<file path="config.mk">
export PLATFORM = ihp-sg13g2
export DESIGN_NAME = sal_ref_ctrl
export DESIGN_NICKNAME = d
export VERILOG_FILES = /design/src/rtl/sal_ddr_params_pkg.sv /design/src/rtl/sal_tick_gen.sv /design/src/rtl/sal_ref_ctrl.sv
export SDC_FILE = /design/constraint.sdc
export NUM_CORES = 1
export LEC_CHECK = 0
export BUFFER_PORTS_ARGS = -buffer_cell sg13g2_buf_2
export CAP_MARGIN = 15
export CORE_UTILIZATION = 25
export CTS_BUF_LIST = sg13g2_buf_2
export CTS_CLUSTER_DIAMETER = 100
export DETAILED_ROUTE_END_ITERATION = 16
export MAX_ROUTING_LAYER = Metal4
export PLACE_DENSITY_LB_ADDON = 0.3
export SLEW_MARGIN = 20
export SYNTH_ARGS = -nofsm -noshare
export SYNTH_HDL_FRONTEND = slang
export SYNTH_HIERARCHICAL = 1
export SYNTH_SLANG_ARGS = --single-unit
</file>
<file path="constraint.sdc">
create_clock -name clk -period 2 [get_ports clk]
set_clock_uncertainty 0.05 [all_clocks]
set_input_delay 0.1 -clock clk [delete_from_list [all_inputs] [get_ports clk]]
set_output_delay 0.1 -clock clk [all_outputs]
set_load 0.02 [all_outputs]
</file>
<file path="src/rtl/sal_ddr_params_pkg.sv">
// -----------------------------------------------------------------------------
// sal_ddr_params_pkg
// Shared DDR controller parameters: timer widths, refresh-debt limits and the
// refresh controller FSM state encoding.
// -----------------------------------------------------------------------------
package sal_ddr_params_pkg;
   localparam int REFI_W = 16;   // refresh interval counter width
   localparam int RFC_W  = 10;   // refresh busy counter width
   localparam int PEND_W = 4;    // refresh debt counter width

   localparam logic [PEND_W-1:0] MAX_PEND  = 4'd8;  // debt saturation point
   localparam logic [PEND_W-1:0] URGENT_TH = 4'd7;  // debt level flagged urgent

   typedef enum logic [1:0] {
      IDLE = 2'd0,
      REQ  = 2'd1,
      RFC  = 2'd2
   } ref_state_e;
endpackage

</file>
<file path="src/rtl/sal_tick_gen.sv">
// -----------------------------------------------------------------------------
// sal_tick_gen
// Periodic tick generator for maintenance timers. A down-counter reloads to
// period_i-1 and emits a one-cycle tick when it reaches zero, so ticks are
// period_i cycles apart. When disabled it sits at period_i-1 and never ticks.
//
// Ports:
//   clk       in   clock, rising edge
//   rst_n     in   synchronous active-low reset (counter loads period_i-1)
//   en_i      in   count enable
//   period_i  in   CNT_W  tick period in clk cycles (>= 2)
//   tick_o    out  one-cycle tick, combinational from the counter
// -----------------------------------------------------------------------------
module sal_tick_gen #(
   parameter int CNT_W = 16
) (
   input  logic             clk,
   input  logic             rst_n,
   input  logic             en_i,
   input  logic [CNT_W-1:0] period_i,
   output logic             tick_o
);

   logic [CNT_W-1:0] cnt_q, cnt_d;
   logic [CNT_W-1:0] reload;

   // period_i is only consumed through reload, so a new period takes effect
   // at the next reload (or reset / while disabled), never mid-interval.
   assign reload = period_i - CNT_W'(1);

   always_comb begin
      tick_o = 1'b0;
      cnt_d  = cnt_q;
      if (!en_i) begin
         cnt_d = reload;
      end else if (cnt_q == '0) begin
         tick_o = 1'b1;
         cnt_d  = reload;
      end else begin
         cnt_d = cnt_q - CNT_W'(1);
      end
   end

   always_ff @(posedge clk) begin
      if (!rst_n) cnt_q <= reload;
      else        cnt_q <= cnt_d;
   end

endmodule

</file>
<file path="src/rtl/sal_ref_ctrl.sv">
// -----------------------------------------------------------------------------
// sal_ref_ctrl
// DDR refresh controller. Accumulates refresh debt from a periodic interval
// tick, requests refreshes from the bank controller, waits out tRFC after each
// granted REF, and flags urgency and debt overflow.
//
// Ports:
//   clk           in   clock, rising edge
//   rst_n         in   synchronous active-low reset
//   ref_en_i      in   interval timer enable
//   t_refi_i      in   REFI_W  refresh interval in cycles (>= 2)
//   t_rfc_i       in   RFC_W   refresh busy time in cycles (>= 1)
//   ref_req_o     out  refresh request to bank controller
//   ref_gnt_i     in   REF issued by bank controller
//   ref_urgent_o  out  request pending with debt >= URGENT_TH
//   pend_cnt_o    out  4  outstanding refresh debt (0..MAX_PEND)
//   ref_ovf_o     out  sticky debt overflow flag, cleared only by reset
// -----------------------------------------------------------------------------
module sal_ref_ctrl
   import sal_ddr_params_pkg::*;
(
   input  logic              clk,
   input  logic              rst_n,
   input  logic              ref_en_i,
   input  logic [REFI_W-1:0] t_refi_i,
   input  logic [RFC_W-1:0]  t_rfc_i,
   output logic              ref_req_o,
   input  logic              ref_gnt_i,
   output logic              ref_urgent_o,
   output logic [PEND_W-1:0] pend_cnt_o,
   output logic              ref_ovf_o
);

   ref_state_e        state_q, state_d;
   logic [PEND_W-1:0] pend_q,  pend_d;
   logic [RFC_W-1:0]  busy_q,  busy_d;
   logic              req_q,   req_d;
   logic              urg_q,   urg_d;
   logic              ovf_q,   ovf_d;
   logic              tick;
   logic              gnt_ok;

   sal_tick_gen #(
      .CNT_W (REFI_W)
   ) u_tick_gen (
      .clk      (clk),
      .rst_n    (rst_n),
      .en_i     (ref_en_i),
      .period_i (t_refi_i),
      .tick_o   (tick)
   );

   always_comb begin
      state_d = state_q;
      pend_d  = pend_q;
      busy_d  = busy_q;
      ovf_d   = ovf_q;
      // A grant only counts while we are actually requesting.
      gnt_ok  = ref_gnt_i && (state_q == REQ);

      if (tick && !gnt_ok) begin
         if (pend_q == MAX_PEND) ovf_d  = 1'b1;
         else                    pend_d = pend_q + PEND_W'(1);
      end else if (!tick && gnt_ok) begin
         pend_d = pend_q - PEND_W'(1);
      end

      case (state_q)
         IDLE: begin
            if (pend_d != '0) state_d = REQ;
         end
         REQ: begin
            if (gnt_ok) begin
               state_d = RFC;
               busy_d  = t_rfc_i - RFC_W'(1);
            end
         end
         RFC: begin
            if (busy_q == '0) state_d = (pend_d != '0) ? REQ : IDLE;
            else              busy_d  = busy_q - RFC_W'(1);
         end
         default: state_d = IDLE;
      endcase

      // Outputs are registered from next-state so ref_req_o rises in the same
      // cycle pend_cnt_o first shows the new debt.
      req_d = (state_d == REQ);
      urg_d = req_d && (pend_d >= URGENT_TH);
   end

   always_ff @(posedge clk) begin
      if (!rst_n) begin
         state_q <= IDLE;
         pend_q  <= '0;
         busy_q  <= '0;
         req_q   <= 1'b0;
         urg_q   <= 1'b0;
         ovf_q   <= 1'b0;
      end else begin
         state_q <= state_d;
         pend_q  <= pend_d;
         busy_q  <= busy_d;
         req_q   <= req_d;
         urg_q   <= urg_d;
         ovf_q   <= ovf_d;
      end
   end

   assign ref_req_o    = req_q;
   assign ref_urgent_o = urg_q;
   assign pend_cnt_o   = pend_q;
   assign ref_ovf_o    = ovf_q;

endmodule
</file>
==> metrics.txt, run 1 <==
# TYPE chip_impl_metric gauge
chip_impl_info{name="result_of_the_run",value="completed"} 1
chip_impl_metric{name="placed_cells_incl_taps",unit=""} 364
chip_impl_metric{name="antenna_violations_before_repair",unit=""} 0
chip_impl_metric{name="number_of_global_route_vias_before_repair",unit=""} 2274
chip_impl_info{name="synth_most_common_cell",value="sg13g2_dfrbpq_1"} 1
chip_impl_info{name="most_used_dff_post_synth",value="sg13g2_dfrbpq_1"} 1
chip_impl_metric{name="timing_max_transition_violations_final",unit=""} 0
chip_impl_metric{name="yosysTopAreaCellShare",unit="%"} 38.6
chip_impl_metric{name="yosys_warnings",unit=""} 4
chip_impl_metric{name="cts-hold-fix-buffers",unit=""} 2
chip_impl_metric{name="power_switching_share",unit="%"} 27.1
chip_impl_info{name="reg2reg_from",value="state_q[0]"} 1
chip_impl_info{name="setup.worst_path.class",value="flop to flop"} 1
chip_impl_info{name="clk_root_buffer_cell",value="sg13g2_buf_2"} 1
chip_impl_metric{name="finalHoldViolations",unit=""} 0
chip_impl_metric{name="post-route-period-util",unit="%"} 87.1
chip_impl_metric{name="combinationalPowerShare",unit="%"} 26.2
chip_impl_info{name="hp-start",value="t_refi_i[5]"} 1
chip_impl_metric{name="routed_wl",unit="um"} 7820
chip_impl_metric{name="cellPowerDensity",unit="mW/mm2"} 368
chip_impl_metric{name="timing.reg2reg.setup_slack",unit="ps"} 260
chip_impl_metric{name="pwr-share-clk",unit="%"} 14.5
chip_impl_metric{name="worst_r2r_path_depth",unit=""} 7
chip_impl_info{name="combinational_family_with_the_most_area_after_synthesis",value="simple AND/OR/NAND/NOR gates"} 1
chip_impl_metric{name="synth-compound-area-share",unit="%"} 17.4
chip_impl_metric{name="num_vias",unit=""} 2142
chip_impl_metric{name="fanout_violations",unit=""} 0
chip_impl_metric{name="max-slew-margin-rel",unit="%"} 82.8
chip_impl_info{name="holdCritPathClass",value="input pin to flop"} 1
chip_impl_metric{name="setup-violations-final",unit=""} 0
chip_impl_metric{name="die_h",unit="um"} 166
chip_impl_metric{name="worst_ep_arrival_time",unit="ps"} 1830
chip_impl_metric{name="drt-initial-drc-count",unit=""} 151
chip_impl_info{name="crit_path_end",value="busy_q[8]"} 1
chip_impl_metric{name="top_level_ports",unit=""} 37
chip_impl_metric{name="cts_htree_levels",unit=""} 3
chip_impl_metric{name="post-dp-hpwl",unit="um"} 6060
chip_impl_metric{name="critical_path.max_fanout",unit=""} 7
chip_impl_info{name="r2r_end",value="busy_q[8]"} 1
chip_impl_metric{name="total_power",unit="mW"} 1.86
chip_impl_metric{name="p_leak",unit="nW"} 750
chip_impl_info{name="cp_cell_sequence",value="nand2b_1 -> buf_1 -> mux2_2 -> nor4_2 -> nand3_1 -> mux2_1 -> and2_1"} 1
chip_impl_metric{name="firstDrtPassIters",unit=""} 4
chip_impl_metric{name="ir_worst_vdd",unit="mV"} 2.37
chip_impl_metric{name="fin_nets",unit=""} 409
chip_impl_metric{name="cts_buffers",unit=""} 9
chip_impl_metric{name="synth_area",unit="mm2"} 0.00432
chip_impl_metric{name="die_width",unit="um"} 166
chip_impl_info{name="crit_start",value="state_q[0]"} 1
chip_impl_metric{name="route.detailed.drc",unit=""} 0
chip_impl_metric{name="synth_sequential_area_ratio",unit="%"} 38.6
chip_impl_metric{name="buffer_ports.inserted",unit=""} 36
chip_impl_metric{name="synth_area_per_cell",unit="um2"} 14.9
chip_impl_metric{name="post_synth_mux_area_share",unit="%"} 4.67
chip_impl_info{name="timing.critical_path.from_type",value="flop"} 1
chip_impl_metric{name="proportion_of_layout_cells_with_a_drive_suffix_above_1",unit="%"} 14.4
chip_impl_metric{name="die_footprint",unit="mm2"} 0.0277
chip_impl_metric{name="layout_stage_area_growth_over_the_synthesis_result",unit="%"} 16.9
chip_impl_metric{name="clock_sinks",unit=""} 34
chip_impl_metric{name="synth.lib_cells_used.distinct",unit=""} 31
chip_impl_info{name="worstSetupEndpointType",value="flop"} 1
chip_impl_metric{name="final.setup.tns",unit="ps"} 0
chip_impl_metric{name="antenna_cell_count",unit=""} 0
chip_impl_metric{name="fmax",unit="GHz"} 0.574
chip_impl_metric{name="drt-wirelength-per-cell",unit="um"} 20.4
chip_impl_metric{name="finalWeightedCongestion",unit=""} 0.616
chip_impl_metric{name="ys_ff_latch",unit=""} 34
chip_impl_metric{name="seq_power_share",unit="%"} 59.3
chip_impl_metric{name="cpPeakStageDelay",unit="ps"} 320
chip_impl_info{name="critPathSlowestCell",value="sg13g2_nor4_2"} 1
chip_impl_metric{name="placed_area",unit="mm2"} 0.00486
chip_impl_metric{name="worst_skew_pair_latency",unit="ps"} 250
chip_impl_metric{name="core",unit="mm2"} 0.0168
chip_impl_metric{name="post-route-util",unit="%"} 30.0
chip_impl_metric{name="pre_cts_ws",unit="ps"} 286
chip_impl_metric{name="power_report.internal_total",unit="mW"} 1.35
chip_impl_metric{name="worst_slew_pin_slew",unit="ps"} 431
chip_impl_metric{name="worst_ep_required_time",unit="ps"} 2080
chip_impl_metric{name="post_synth_inst_count",unit=""} 290
chip_impl_metric{name="first_pass_grt_wire_length",unit="um"} 13100
chip_impl_metric{name="clkSlewWorstSetupHoldPaths",unit="ps"} 60
chip_impl_metric{name="grt_start_max_net_pins",unit=""} 9
chip_impl_metric{name="detail_route.vias_per_cell",unit=""} 5.59
chip_impl_metric{name="holdWs",unit="ps"} 49.0
chip_impl_metric{name="yosys.area_share.xor_xnor",unit="%"} 8.41
chip_impl_metric{name="maxCapViolCount",unit=""} 0
chip_impl_info{name="tritoncts",value="done"} 1
chip_impl_metric{name="final_critical_path_setup_slack",unit="ps"} 257
chip_impl_metric{name="detail-route-antenna-nets",unit=""} 0
chip_impl_metric{name="clock_path_buffers",unit=""} 2
chip_impl_metric{name="post-cts-setup-buffers",unit=""} 0
chip_impl_metric{name="total_switching_power",unit="mW"} 0.504
chip_impl_metric{name="simple_logic_cell_fraction_of_the_synthesized_area",unit="%"} 26.3
chip_impl_metric{name="grt_util_overall",unit="%"} 5.68
chip_impl_info{name="ys_top_cells_by_area",value="sg13g2_dfrbpq_1, sg13g2_o21ai_1, sg13g2_xnor2_1"} 1
chip_impl_metric{name="fin_area",unit="mm2"} 0.00504
chip_impl_metric{name="initial_util",unit="%"} 25.6
chip_impl_metric{name="tap_cells",unit=""} 0
chip_impl_info{name="synth_commonest_cells",value="sg13g2_dfrbpq_1, sg13g2_o21ai_1, sg13g2_nor2_1"} 1
chip_impl_info{name="synth_top_cell_by_area",value="sg13g2_dfrbpq_1"} 1
chip_impl_metric{name="stdcell_count",unit=""} 383
chip_impl_info{name="rsz0062_at_grt",value="false"} 1
chip_impl_metric{name="placementRows",unit=""} 34
chip_impl_metric{name="grt-ovfl-total",unit=""} 0
chip_impl_metric{name="post-route-min-period",unit="ps"} 1740
chip_impl_metric{name="ctsResizeCount",unit=""} 0
logic make-up (layout without fill, tap and decap cells):
| kind of cell | after synthesis | after routing |
|---|---|---|
| buffers and inverters | 20 | 81 |
| flip-flops | 34 | 34 |
| XOR/XNOR | 25 | 25 |
| multiplexers | 11 | 11 |
| AO/OA/AOI/OAI | 76 | 76 |
| AND/OR/NAND/NOR | 122 | 122 |
| other | 2 | 34 |
power groups by stage:
stage                     logic [mW]  registers (mW)  clock network [mW]
after floorplan                0.343            1.12                   0
after global placement         0.478            1.12                   0
after detailed placement       0.477            1.12                   0
after CTS                      0.482            1.10               0.289
after global routing           0.547            1.11               0.325
final                          0.486            1.10               0.269
sequential cells by signal, summed over array words and instances (netlist names):
| register | cells |
|---|---|
| pend_cnt_o | 4 |
| state_q | 2 |
| busy_q | 10 |
| ref_urgent_o | 1 |
| ref_ovf_o | 1 |
| u_tick_gen/cnt_q | 16 |
worst max-delay path, delay by kind of cell, from the launching register on:
kind                   cells  cell delay, ps
and+or+nand+nor            4             680
muxes                      2             420
DFF                        1             250
buffers and inverters      1             220
cells in the final DEF, fill, tap and decap left out, drive strengths merged:
master | synthesis | layout
or3 | 7 | 7
nand2 | 15 | 15
a21oi | 30 | 30
a221oi | 2 | 2
nand2b | 6 | 6
and2 | 12 | 12
a22oi | 5 | 5
tiehi | 2 | 34
inv | 8 | 14
nand3b | 3 | 3
a21o | 6 | 6
nand4 | 3 | 3
nor2b | 9 | 9
buf | 12 | 63
dfrbpq | 34 | 34
nor4 | 8 | 8
dlygate4sd3 | 0 | 4
mux2 | 11 | 11
nor3 | 13 | 13
xor2 | 8 | 8
nor2 | 30 | 30
o21ai | 33 | 33
or2 | 7 | 7
xnor2 | 17 | 17
and4 | 1 | 1
nand3 | 8 | 8
worst min path at each step:
stage | end | slack (ps) | depth (start not counted)
floorplan | u_tick_gen/cnt_q[0] | 120 | 1
global placement | u_tick_gen/cnt_q[0] | 240 | 2
detailed placement | u_tick_gen/cnt_q[0] | 250 | 2
CTS | u_tick_gen/cnt_q[14] | 2 | 3
global route | u_tick_gen/cnt_q[15] | 10 | 3
finish | u_tick_gen/cnt_q[5] | 50 | 3
final cells by class:
class	instances	area (um2)
Fill cell	1173	11800
Multi-Input combinational cell	234	2450
Sequential cell	34	1670
Timing Repair Buffer	58	523
Tie cell	34	247
Clock buffer	9	81.6
Inverter	8	43.5
Clock inverter	6	32.7
metal layers:
metal / wire length [um] / global-route usage (%) / vias to the layer above / share of wire, %
Metal5: 0 / - / - / 0
Metal4: 135 / 0 / 0 / 1.7
Metal3: 3520 / 6.51 / 19 / 45
Metal2: 4170 / 10.2 / 938 / 53
Metal1: - / - / 1185 / -
(Power assumes the default switching activity.)
==> inputs of run 2 (changes only) <==
Settings changed: SYNTH_HIERARCHICAL 1 to default.
==> metrics.txt, run 2 <==
# TYPE chip_impl_metric gauge
chip_impl_metric{name="post-route-period-util",unit="%"} 82.5
chip_impl_metric{name="route.detailed.drc",unit=""} 0
chip_impl_metric{name="number_of_global_route_vias_before_repair",unit=""} 2209
chip_impl_info{name="rsz0062_at_grt",value="false"} 1
chip_impl_metric{name="synth_sequential_area_ratio",unit="%"} 39.6
chip_impl_metric{name="max-slew-margin-rel",unit="%"} 86.3
chip_impl_metric{name="routed_wl",unit="um"} 7950
chip_impl_metric{name="tap_cells",unit=""} 0
chip_impl_metric{name="drt-initial-drc-count",unit=""} 147
chip_impl_metric{name="worst_ep_required_time",unit="ps"} 2070
chip_impl_metric{name="post-dp-hpwl",unit="um"} 6170
chip_impl_info{name="reg2reg_from",value="u_tick_gen.cnt_q[0]"} 1
chip_impl_info{name="most_used_dff_post_synth",value="sg13g2_dfrbpq_1"} 1
chip_impl_metric{name="power_switching_share",unit="%"} 26.1
chip_impl_info{name="result_of_the_run",value="completed"} 1
chip_impl_info{name="holdCritPathClass",value="input pin to flop"} 1
chip_impl_metric{name="placementRows",unit=""} 33
chip_impl_metric{name="top_level_ports",unit=""} 37
chip_impl_metric{name="holdWs",unit="ps"} 31.4
chip_impl_metric{name="power_report.internal_total",unit="mW"} 1.31
chip_impl_metric{name="antenna_cell_count",unit=""} 0
chip_impl_info{name="synth_top_cell_by_area",value="sg13g2_dfrbpq_1"} 1
chip_impl_metric{name="cts_htree_levels",unit=""} 3
chip_impl_info{name="ys_top_cells_by_area",value="sg13g2_dfrbpq_1, sg13g2_o21ai_1, sg13g2_nor2_1"} 1
chip_impl_metric{name="pwr-share-clk",unit="%"} 15.4
chip_impl_metric{name="cts_buffers",unit=""} 9
chip_impl_metric{name="holdPathStages",unit=""} 4
chip_impl_metric{name="worst-path-stages",unit=""} 8
chip_impl_metric{name="worst_r2r_path_depth",unit=""} 8
chip_impl_metric{name="clock_path_buffers",unit=""} 2
chip_impl_metric{name="layout_stage_area_growth_over_the_synthesis_result",unit="%"} 17.7
chip_impl_metric{name="worst_skew_pair_latency",unit="ps"} 250
chip_impl_metric{name="grt_start_max_net_pins",unit=""} 9
chip_impl_metric{name="yosys_warnings",unit=""} 1
chip_impl_info{name="worst_path_dominant_cell_family",value="simple AND/OR/NAND/NOR gates"} 1
chip_impl_metric{name="total_switching_power",unit="mW"} 0.462
chip_impl_info{name="timing.critical_path.from_type",value="flop"} 1
chip_impl_metric{name="ir_worst_vdd",unit="mV"} 3.58
chip_impl_metric{name="cpPeakStageDelay",unit="ps"} 320
chip_impl_metric{name="die_footprint",unit="mm2"} 0.0272
chip_impl_metric{name="post-route-min-period",unit="ps"} 1650
chip_impl_metric{name="critical_path.max_fanout",unit=""} 7
chip_impl_metric{name="synth.lib_cells_used.distinct",unit=""} 30
chip_impl_info{name="layout.cells.most_common_list",value="sg13g2_buf_2, sg13g2_nor2_1, sg13g2_dfrbpq_1, sg13g2_tiehi, sg13g2_o21ai_1"} 1
chip_impl_metric{name="combinationalPowerShare",unit="%"} 23.6
chip_impl_metric{name="core",unit="mm2"} 0.0161
chip_impl_metric{name="worst-path-buf-inv",unit=""} 1
chip_impl_metric{name="worst_ep_arrival_time",unit="ps"} 1720
chip_impl_metric{name="timing_max_transition_violations_final",unit=""} 0
chip_impl_info{name="r2r_end",value="ref_urgent_o"} 1
chip_impl_info{name="synth_commonest_cells",value="sg13g2_dfrbpq_1, sg13g2_nor2_1, sg13g2_o21ai_1"} 1
chip_impl_metric{name="simple_logic_cell_fraction_of_the_synthesized_area",unit="%"} 28.7
chip_impl_metric{name="detail_route.vias_per_cell",unit=""} 5.58
chip_impl_metric{name="fmax",unit="GHz"} 0.606
chip_impl_metric{name="maxCapViolCount",unit=""} 0
chip_impl_info{name="setup.worst_path.class",value="flop to flop"} 1
chip_impl_metric{name="proportion_of_layout_cells_with_a_drive_suffix_above_1",unit="%"} 13.9
chip_impl_metric{name="die_h",unit="um"} 165
chip_impl_metric{name="largest_register_ff_count",unit=""} 16
chip_impl_info{name="reg_with_most_ffs",value="u_tick_gen.cnt_q"} 1
chip_impl_metric{name="timing.reg2reg.setup_slack",unit="ps"} 350
chip_impl_info{name="cp_cell_sequence",value="nor4_2 -> nand3_1 -> buf_1 -> nor4_2 -> nand2b_1 -> a21oi_1 -> a221oi_1 -> nor2b_1"} 1
chip_impl_info{name="worstHoldEndpoint",value="u_tick_gen.cnt_q[3]"} 1
chip_impl_info{name="clk_root_buffer_cell",value="sg13g2_buf_2"} 1
chip_impl_metric{name="detail-route-antenna-nets",unit=""} 0
chip_impl_metric{name="num_vias",unit=""} 2122
chip_impl_metric{name="clock_sinks",unit=""} 34
chip_impl_metric{name="first_pass_grt_wire_length",unit="um"} 12600
chip_impl_metric{name="post-route-util",unit="%"} 30.8
chip_impl_metric{name="setup-violations-final",unit=""} 0
chip_impl_metric{name="worst_slew_pin_slew",unit="ps"} 343
chip_impl_metric{name="seq_power_share",unit="%"} 61.0
chip_impl_metric{name="grt_util_overall",unit="%"} 5.70
chip_impl_metric{name="antenna_violations_before_repair",unit=""} 0
chip_impl_info{name="combinational_family_with_the_most_area_after_synthesis",value="simple AND/OR/NAND/NOR gates"} 1
chip_impl_metric{name="fanout_violations",unit=""} 0
chip_impl_metric{name="fin_nets",unit=""} 406
chip_impl_info{name="leading_cell_type_in_the_layout_fill_and_taps_excluded",value="sg13g2_buf_2"} 1
chip_impl_metric{name="synth_area",unit="mm2"} 0.00421
chip_impl_metric{name="grt-ovfl-total",unit=""} 0
chip_impl_metric{name="ys_ff_latch",unit=""} 34
chip_impl_metric{name="firstDrtPassIters",unit=""} 4
chip_impl_metric{name="die_width",unit="um"} 165
chip_impl_info{name="hp-start",value="t_refi_i[3]"} 1
chip_impl_metric{name="finalHoldViolations",unit=""} 0
chip_impl_metric{name="finalWeightedCongestion",unit=""} 0.647
chip_impl_metric{name="synth-compound-area-share",unit="%"} 16.4
chip_impl_info{name="worstSetupEndpointType",value="flop"} 1
chip_impl_info{name="worst_path_most_repeated_cell",value="sg13g2_nor4_2"} 1
chip_impl_metric{name="initial_util",unit="%"} 26.1
chip_impl_metric{name="clkSlewWorstSetupHoldPaths",unit="ps"} 60
chip_impl_metric{name="post_synth_inst_count",unit=""} 291
chip_impl_metric{name="final.setup.tns",unit="ps"} 0
chip_impl_info{name="tritoncts",value="done"} 1
chip_impl_metric{name="yosys.area_share.xor_xnor",unit="%"} 8.27
chip_impl_info{name="critPathSlowestCell",value="sg13g2_nor4_2"} 1
chip_impl_metric{name="drt-wirelength-per-cell",unit="um"} 20.9
chip_impl_metric{name="post_synth_mux_area_share",unit="%"} 3.02
chip_impl_metric{name="p_leak",unit="nW"} 703
chip_impl_metric{name="cellPowerDensity",unit="mW/mm2"} 358
chip_impl_metric{name="synth_area_per_cell",unit="um2"} 14.5
chip_impl_metric{name="yosysTopAreaCellShare",unit="%"} 39.6
chip_impl_metric{name="buffer_ports.inserted",unit=""} 36
run 2: worst max path at each step:
stage	startpoint	end	slack, ps
after CTS	u_tick_gen.cnt_q[0]	ref_urgent_o	360
after global routing	u_tick_gen.cnt_q[0]	ref_urgent_o	200
after floorplan	ref_req_o	busy_q[9]	600
final	u_tick_gen.cnt_q[0]	ref_urgent_o	350
after detailed placement	u_tick_gen.cnt_q[0]	ref_urgent_o	390
after global placement	u_tick_gen.cnt_q[0]	pend_cnt_o[3]	420
run 2: metrics by stage:
step	power, mW	setup slack [ps]	instance area (um2)	cells
final	1.77	349	4960	380
after global routing	1.88	204	4960	380
after CTS	1.79	363	4960	380
after detailed placement	1.51	392	4760	360
after global placement	1.50	419	4760	360
after floorplan	1.39	601	4450	324
run 2: area by class of cell:
type,instances,area (um2)
Inverter,12,65.3
Sequential cell,34,1670
Clock buffer,9,81.6
Fill cell,1128,11100
Clock inverter,6,32.7
Timing Repair Buffer,52,494
Tie cell,34,247
Multi-Input combinational cell,233,2370
run 2: per-layer routing:
layer	GRT usage [%]	share of wire, %	wire, um	vias up
Metal1	-	-	-	1177
Metal2	9.72	51	4070	920
Metal3	7.01	47	3740	25
Metal4	0	1.7	133	0
Metal5	-	0	0	-
run 2: timing repair:
| action | in CTS | in global routing |
|---|---|---|
| resized for setup | 0 | 0 |
| endpoints found under the hold margin | 5 | 0 |
| hold buffers | 5 | 0 |
| setup buffers | 0 | 0 |
run 2: worst register-to-register path, delay by kind of cell, from the launching register on:
family | cells | stage delay [ps]
AO/OA/AOI/OAI | 2 | 220
flip-flops | 1 | 240
AND/OR/NAND/NOR | 5 | 860
buffers and inverters | 1 | 160
run 2: cells by family (layout without fill, tap and decap cells):
group	count (synthesis)	after routing
xor gates and xnor gates	24	24
and+or+nand+nor	133	133
muxes	7	7
AOI/OAI and AO/OA	69	69
buffers and inverters	23	79
other	1	34
DFF	34	34
run 2: power groups by stage:
stage,combinational (mW),clock [mW],sequential [mW]
floorplan,0.288,0,1.10
global placement,0.408,0,1.10
detailed placement,0.411,0,1.10
CTS,0.421,0.291,1.08
global route,0.470,0.321,1.09
finish,0.418,0.273,1.08
==> inputs of run 3 (changes only) <==
Clock period 2 ns to 1.6 ns, I/O delays scaled along.
==> metrics.txt, run 3 (synthesis gave the netlist of run 2 again) <==
# TYPE chip_impl_metric gauge
chip_impl_info{name="result_of_the_run",value="completed"} 1
chip_impl_metric{name="seq_area",unit="mm2"} 0.00167
chip_impl_info{name="tritoncts",value="done"} 1
chip_impl_metric{name="post-route-min-period",unit="ps"} 1500
chip_impl_info{name="rsz0062_at_grt",value="false"} 1
chip_impl_metric{name="number_of_global_route_vias_before_repair",unit=""} 2246
chip_impl_metric{name="fin_nets",unit=""} 415
chip_impl_metric{name="seq_power_share",unit="%"} 60.9
chip_impl_metric{name="maxCapViolCount",unit=""} 0
chip_impl_info{name="holdCritPathClass",value="input pin to flop"} 1
chip_impl_metric{name="worst_slew_pin_slew",unit="ps"} 329
chip_impl_info{name="reg_with_most_ffs",value="u_tick_gen.cnt_q"} 1
chip_impl_metric{name="initial_util",unit="%"} 26.1
chip_impl_info{name="clk_root_buffer_cell",value="sg13g2_buf_2"} 1
chip_impl_metric{name="timing_max_transition_violations_final",unit=""} 0
chip_impl_metric{name="power_switching_share",unit="%"} 25.8
chip_impl_metric{name="worst_skew_pair_latency",unit="ps"} 260
chip_impl_metric{name="p_leak",unit="nW"} 702
chip_impl_metric{name="ir_worst_vdd",unit="mV"} 3.07
chip_impl_metric{name="drt-initial-drc-count",unit=""} 208
chip_impl_metric{name="firstDrtPassIters",unit=""} 4
chip_impl_metric{name="pwr-share-clk",unit="%"} 15.1
chip_impl_metric{name="antenna_violations_before_repair",unit=""} 0
chip_impl_metric{name="cts_buffers",unit=""} 9
chip_impl_metric{name="fmax",unit="GHz"} 0.666
chip_impl_metric{name="detail-route-antenna-nets",unit=""} 0
chip_impl_metric{name="top_level_ports",unit=""} 37
chip_impl_info{name="layout.cells.most_common_list",value="sg13g2_buf_2, sg13g2_nor2_1, sg13g2_dfrbpq_1, sg13g2_tiehi, sg13g2_o21ai_1"} 1
chip_impl_metric{name="final.setup.tns",unit="ps"} 0
chip_impl_metric{name="power_report.internal_total",unit="mW"} 1.65
chip_impl_metric{name="worst_ep_arrival_time",unit="ps"} 1580
chip_impl_metric{name="stdcell_count",unit=""} 389
chip_impl_metric{name="die_footprint",unit="mm2"} 0.0272
chip_impl_metric{name="route.detailed.drc",unit=""} 0
chip_impl_metric{name="critical_path.max_fanout",unit=""} 5
chip_impl_metric{name="finalWeightedCongestion",unit=""} 0.661
chip_impl_info{name="leading_cell_type_in_the_layout_fill_and_taps_excluded",value="sg13g2_buf_2"} 1
chip_impl_metric{name="placed_area",unit="mm2"} 0.00483
chip_impl_metric{name="first_pass_grt_wire_length",unit="um"} 12700
chip_impl_metric{name="die_h",unit="um"} 165
chip_impl_metric{name="grt_start_max_net_pins",unit=""} 9
chip_impl_metric{name="finalHoldViolations",unit=""} 0
chip_impl_metric{name="detail_route.vias_per_cell",unit=""} 5.48
chip_impl_metric{name="clock_path_buffers",unit=""} 2
chip_impl_metric{name="proportion_of_layout_cells_with_a_drive_suffix_above_1",unit="%"} 13.9
chip_impl_metric{name="placed_cells_incl_taps",unit=""} 367
chip_impl_metric{name="cellPowerDensity",unit="mW/mm2"} 440
chip_impl_metric{name="antenna_cell_count",unit=""} 0
chip_impl_metric{name="multi_input_comb_area",unit="mm2"} 0.00238
chip_impl_metric{name="buffer_ports.inserted",unit=""} 36
chip_impl_metric{name="largest_register_ff_count",unit=""} 16
chip_impl_metric{name="total_power",unit="mW"} 2.22
chip_impl_metric{name="post-cts-setup-buffers",unit=""} 0
chip_impl_metric{name="layout_stage_area_growth_over_the_synthesis_result",unit="%"} 20.2
chip_impl_info{name="worstSetupEndpointType",value="flop"} 1
chip_impl_metric{name="clock_sinks",unit=""} 34
chip_impl_metric{name="grt_util_overall",unit="%"} 5.69
chip_impl_metric{name="die_width",unit="um"} 165
chip_impl_metric{name="setup-violations-final",unit=""} 0
chip_impl_metric{name="drt-wirelength-per-cell",unit="um"} 20.1
chip_impl_metric{name="placementRows",unit=""} 33
chip_impl_metric{name="total_switching_power",unit="mW"} 0.573
chip_impl_metric{name="max-slew-margin-rel",unit="%"} 86.9
chip_impl_metric{name="combinationalPowerShare",unit="%"} 24.0
chip_impl_metric{name="post-dp-hpwl",unit="um"} 6110
chip_impl_metric{name="fanout_violations",unit=""} 0
chip_impl_metric{name="core",unit="mm2"} 0.0161
chip_impl_metric{name="cts_htree_levels",unit=""} 3
chip_impl_metric{name="worst_ep_required_time",unit="ps"} 1680
chip_impl_metric{name="routed_wl",unit="um"} 7810
chip_impl_metric{name="grt-ovfl-total",unit=""} 0
chip_impl_metric{name="tap_cells",unit=""} 0
chip_impl_metric{name="fin_area",unit="mm2"} 0.00506
chip_impl_metric{name="num_vias",unit=""} 2132
chip_impl_info{name="setup.worst_path.class",value="input pin to flop"} 1
chip_impl_metric{name="post-route-period-util",unit="%"} 93.8
chip_impl_metric{name="clkSlewWorstSetupHoldPaths",unit="ps"} 60
chip_impl_metric{name="final.fill_count",unit=""} 1117
chip_impl_info{name="timing.critical_path.from_type",value="input pin"} 1
[run 3: changes by cell type in the layout (fill, tap and decap cells not counted)]
cell | previous run | this run
sg13g2_buf_2 | 48 | 47
sg13g2_dlygate4sd3_1 | 5 | 7
sg13g2_buf_8 | 0 | 1
sg13g2_buf_1 | 8 | 15
sg13g2_nand2b_1 | 10 | 9
sg13g2_nand2b_2 | 0 | 1
[run 3: through the flow]
step | setup slack [ps] | hold WS [ps] | util (%)
4_1_cts | 77.9 | 8.80 | 31.3
3_5_place_dp | 101 | 220 | 30.0
3_3_place_gp | 70.0 | 220 | 30.0
5_1_grt | 1.69 | 1.26 | 31.4
2_1_floorplan | 201 | 102 | -
6_report | 99.4 | 25.3 | 31.4
[run 3: worst paths after layout]
path	slack (ps)	startpoint	depth (start not counted)	to
max reg2reg	140	ref_req_o	7	busy_q[9]
min	30	t_refi_i[15]	4	u_tick_gen.cnt_q[15]
max	100	t_refi_i[0]	9	u_tick_gen.cnt_q[15]
min reg2reg	250	ref_ovf_o	2	ref_ovf_o
[run 3: final cells by class]
| cell class | count | share of cell area, % |
|---|---|---|
| inverters | 12 | 1.29 |
| clock inverters | 6 | 0.645 |
| clock buffers | 9 | 1.61 |
| repair buffers | 61 | 11.7 |
| flip-flops and latches | 34 | 32.9 |
| multi-input cells | 233 | 47.0 |
| tie cells | 34 | 4.88 |
[run 3: timing repair]
action,CTS,global route
hold buffers,6,1
endpoints found under the setup margin,0,5
hold endpoints to repair,8,1
resized for setup,0,1
[run 3: critical path, cell delays in order]
cell and delay [ps]:
sg13g2_dlygate4sd3_1 360, sg13g2_buf_2 100, sg13g2_or4_1 270, sg13g2_or4_1 260, sg13g2_nor3_1 190, sg13g2_nand2b_1 110, sg13g2_xnor2_1 80, sg13g2_nand2_1 80
sg13g2_o21ai_1 50
[run 3: power groups by stage]
stage | logic, mW | registers (mW) | clock network (mW)
after floorplan | 0.360 | 1.37 | 0
after global placement | 0.520 | 1.37 | 0
after detailed placement | 0.518 | 1.37 | 0
after CTS | 0.529 | 1.35 | 0.355
after global routing | 0.601 | 1.37 | 0.392
final | 0.534 | 1.35 | 0.336
[run 3: metal layers]
layer	up-vias	wire length (um)	part of all wire [%]	global-route usage, %
Metal1	1190	-	-	-
Metal2	917	3910	50	9.06
Metal3	25	3830	49	7.49
Metal4	0	67	0.86	0
Metal5	-	0	0	-
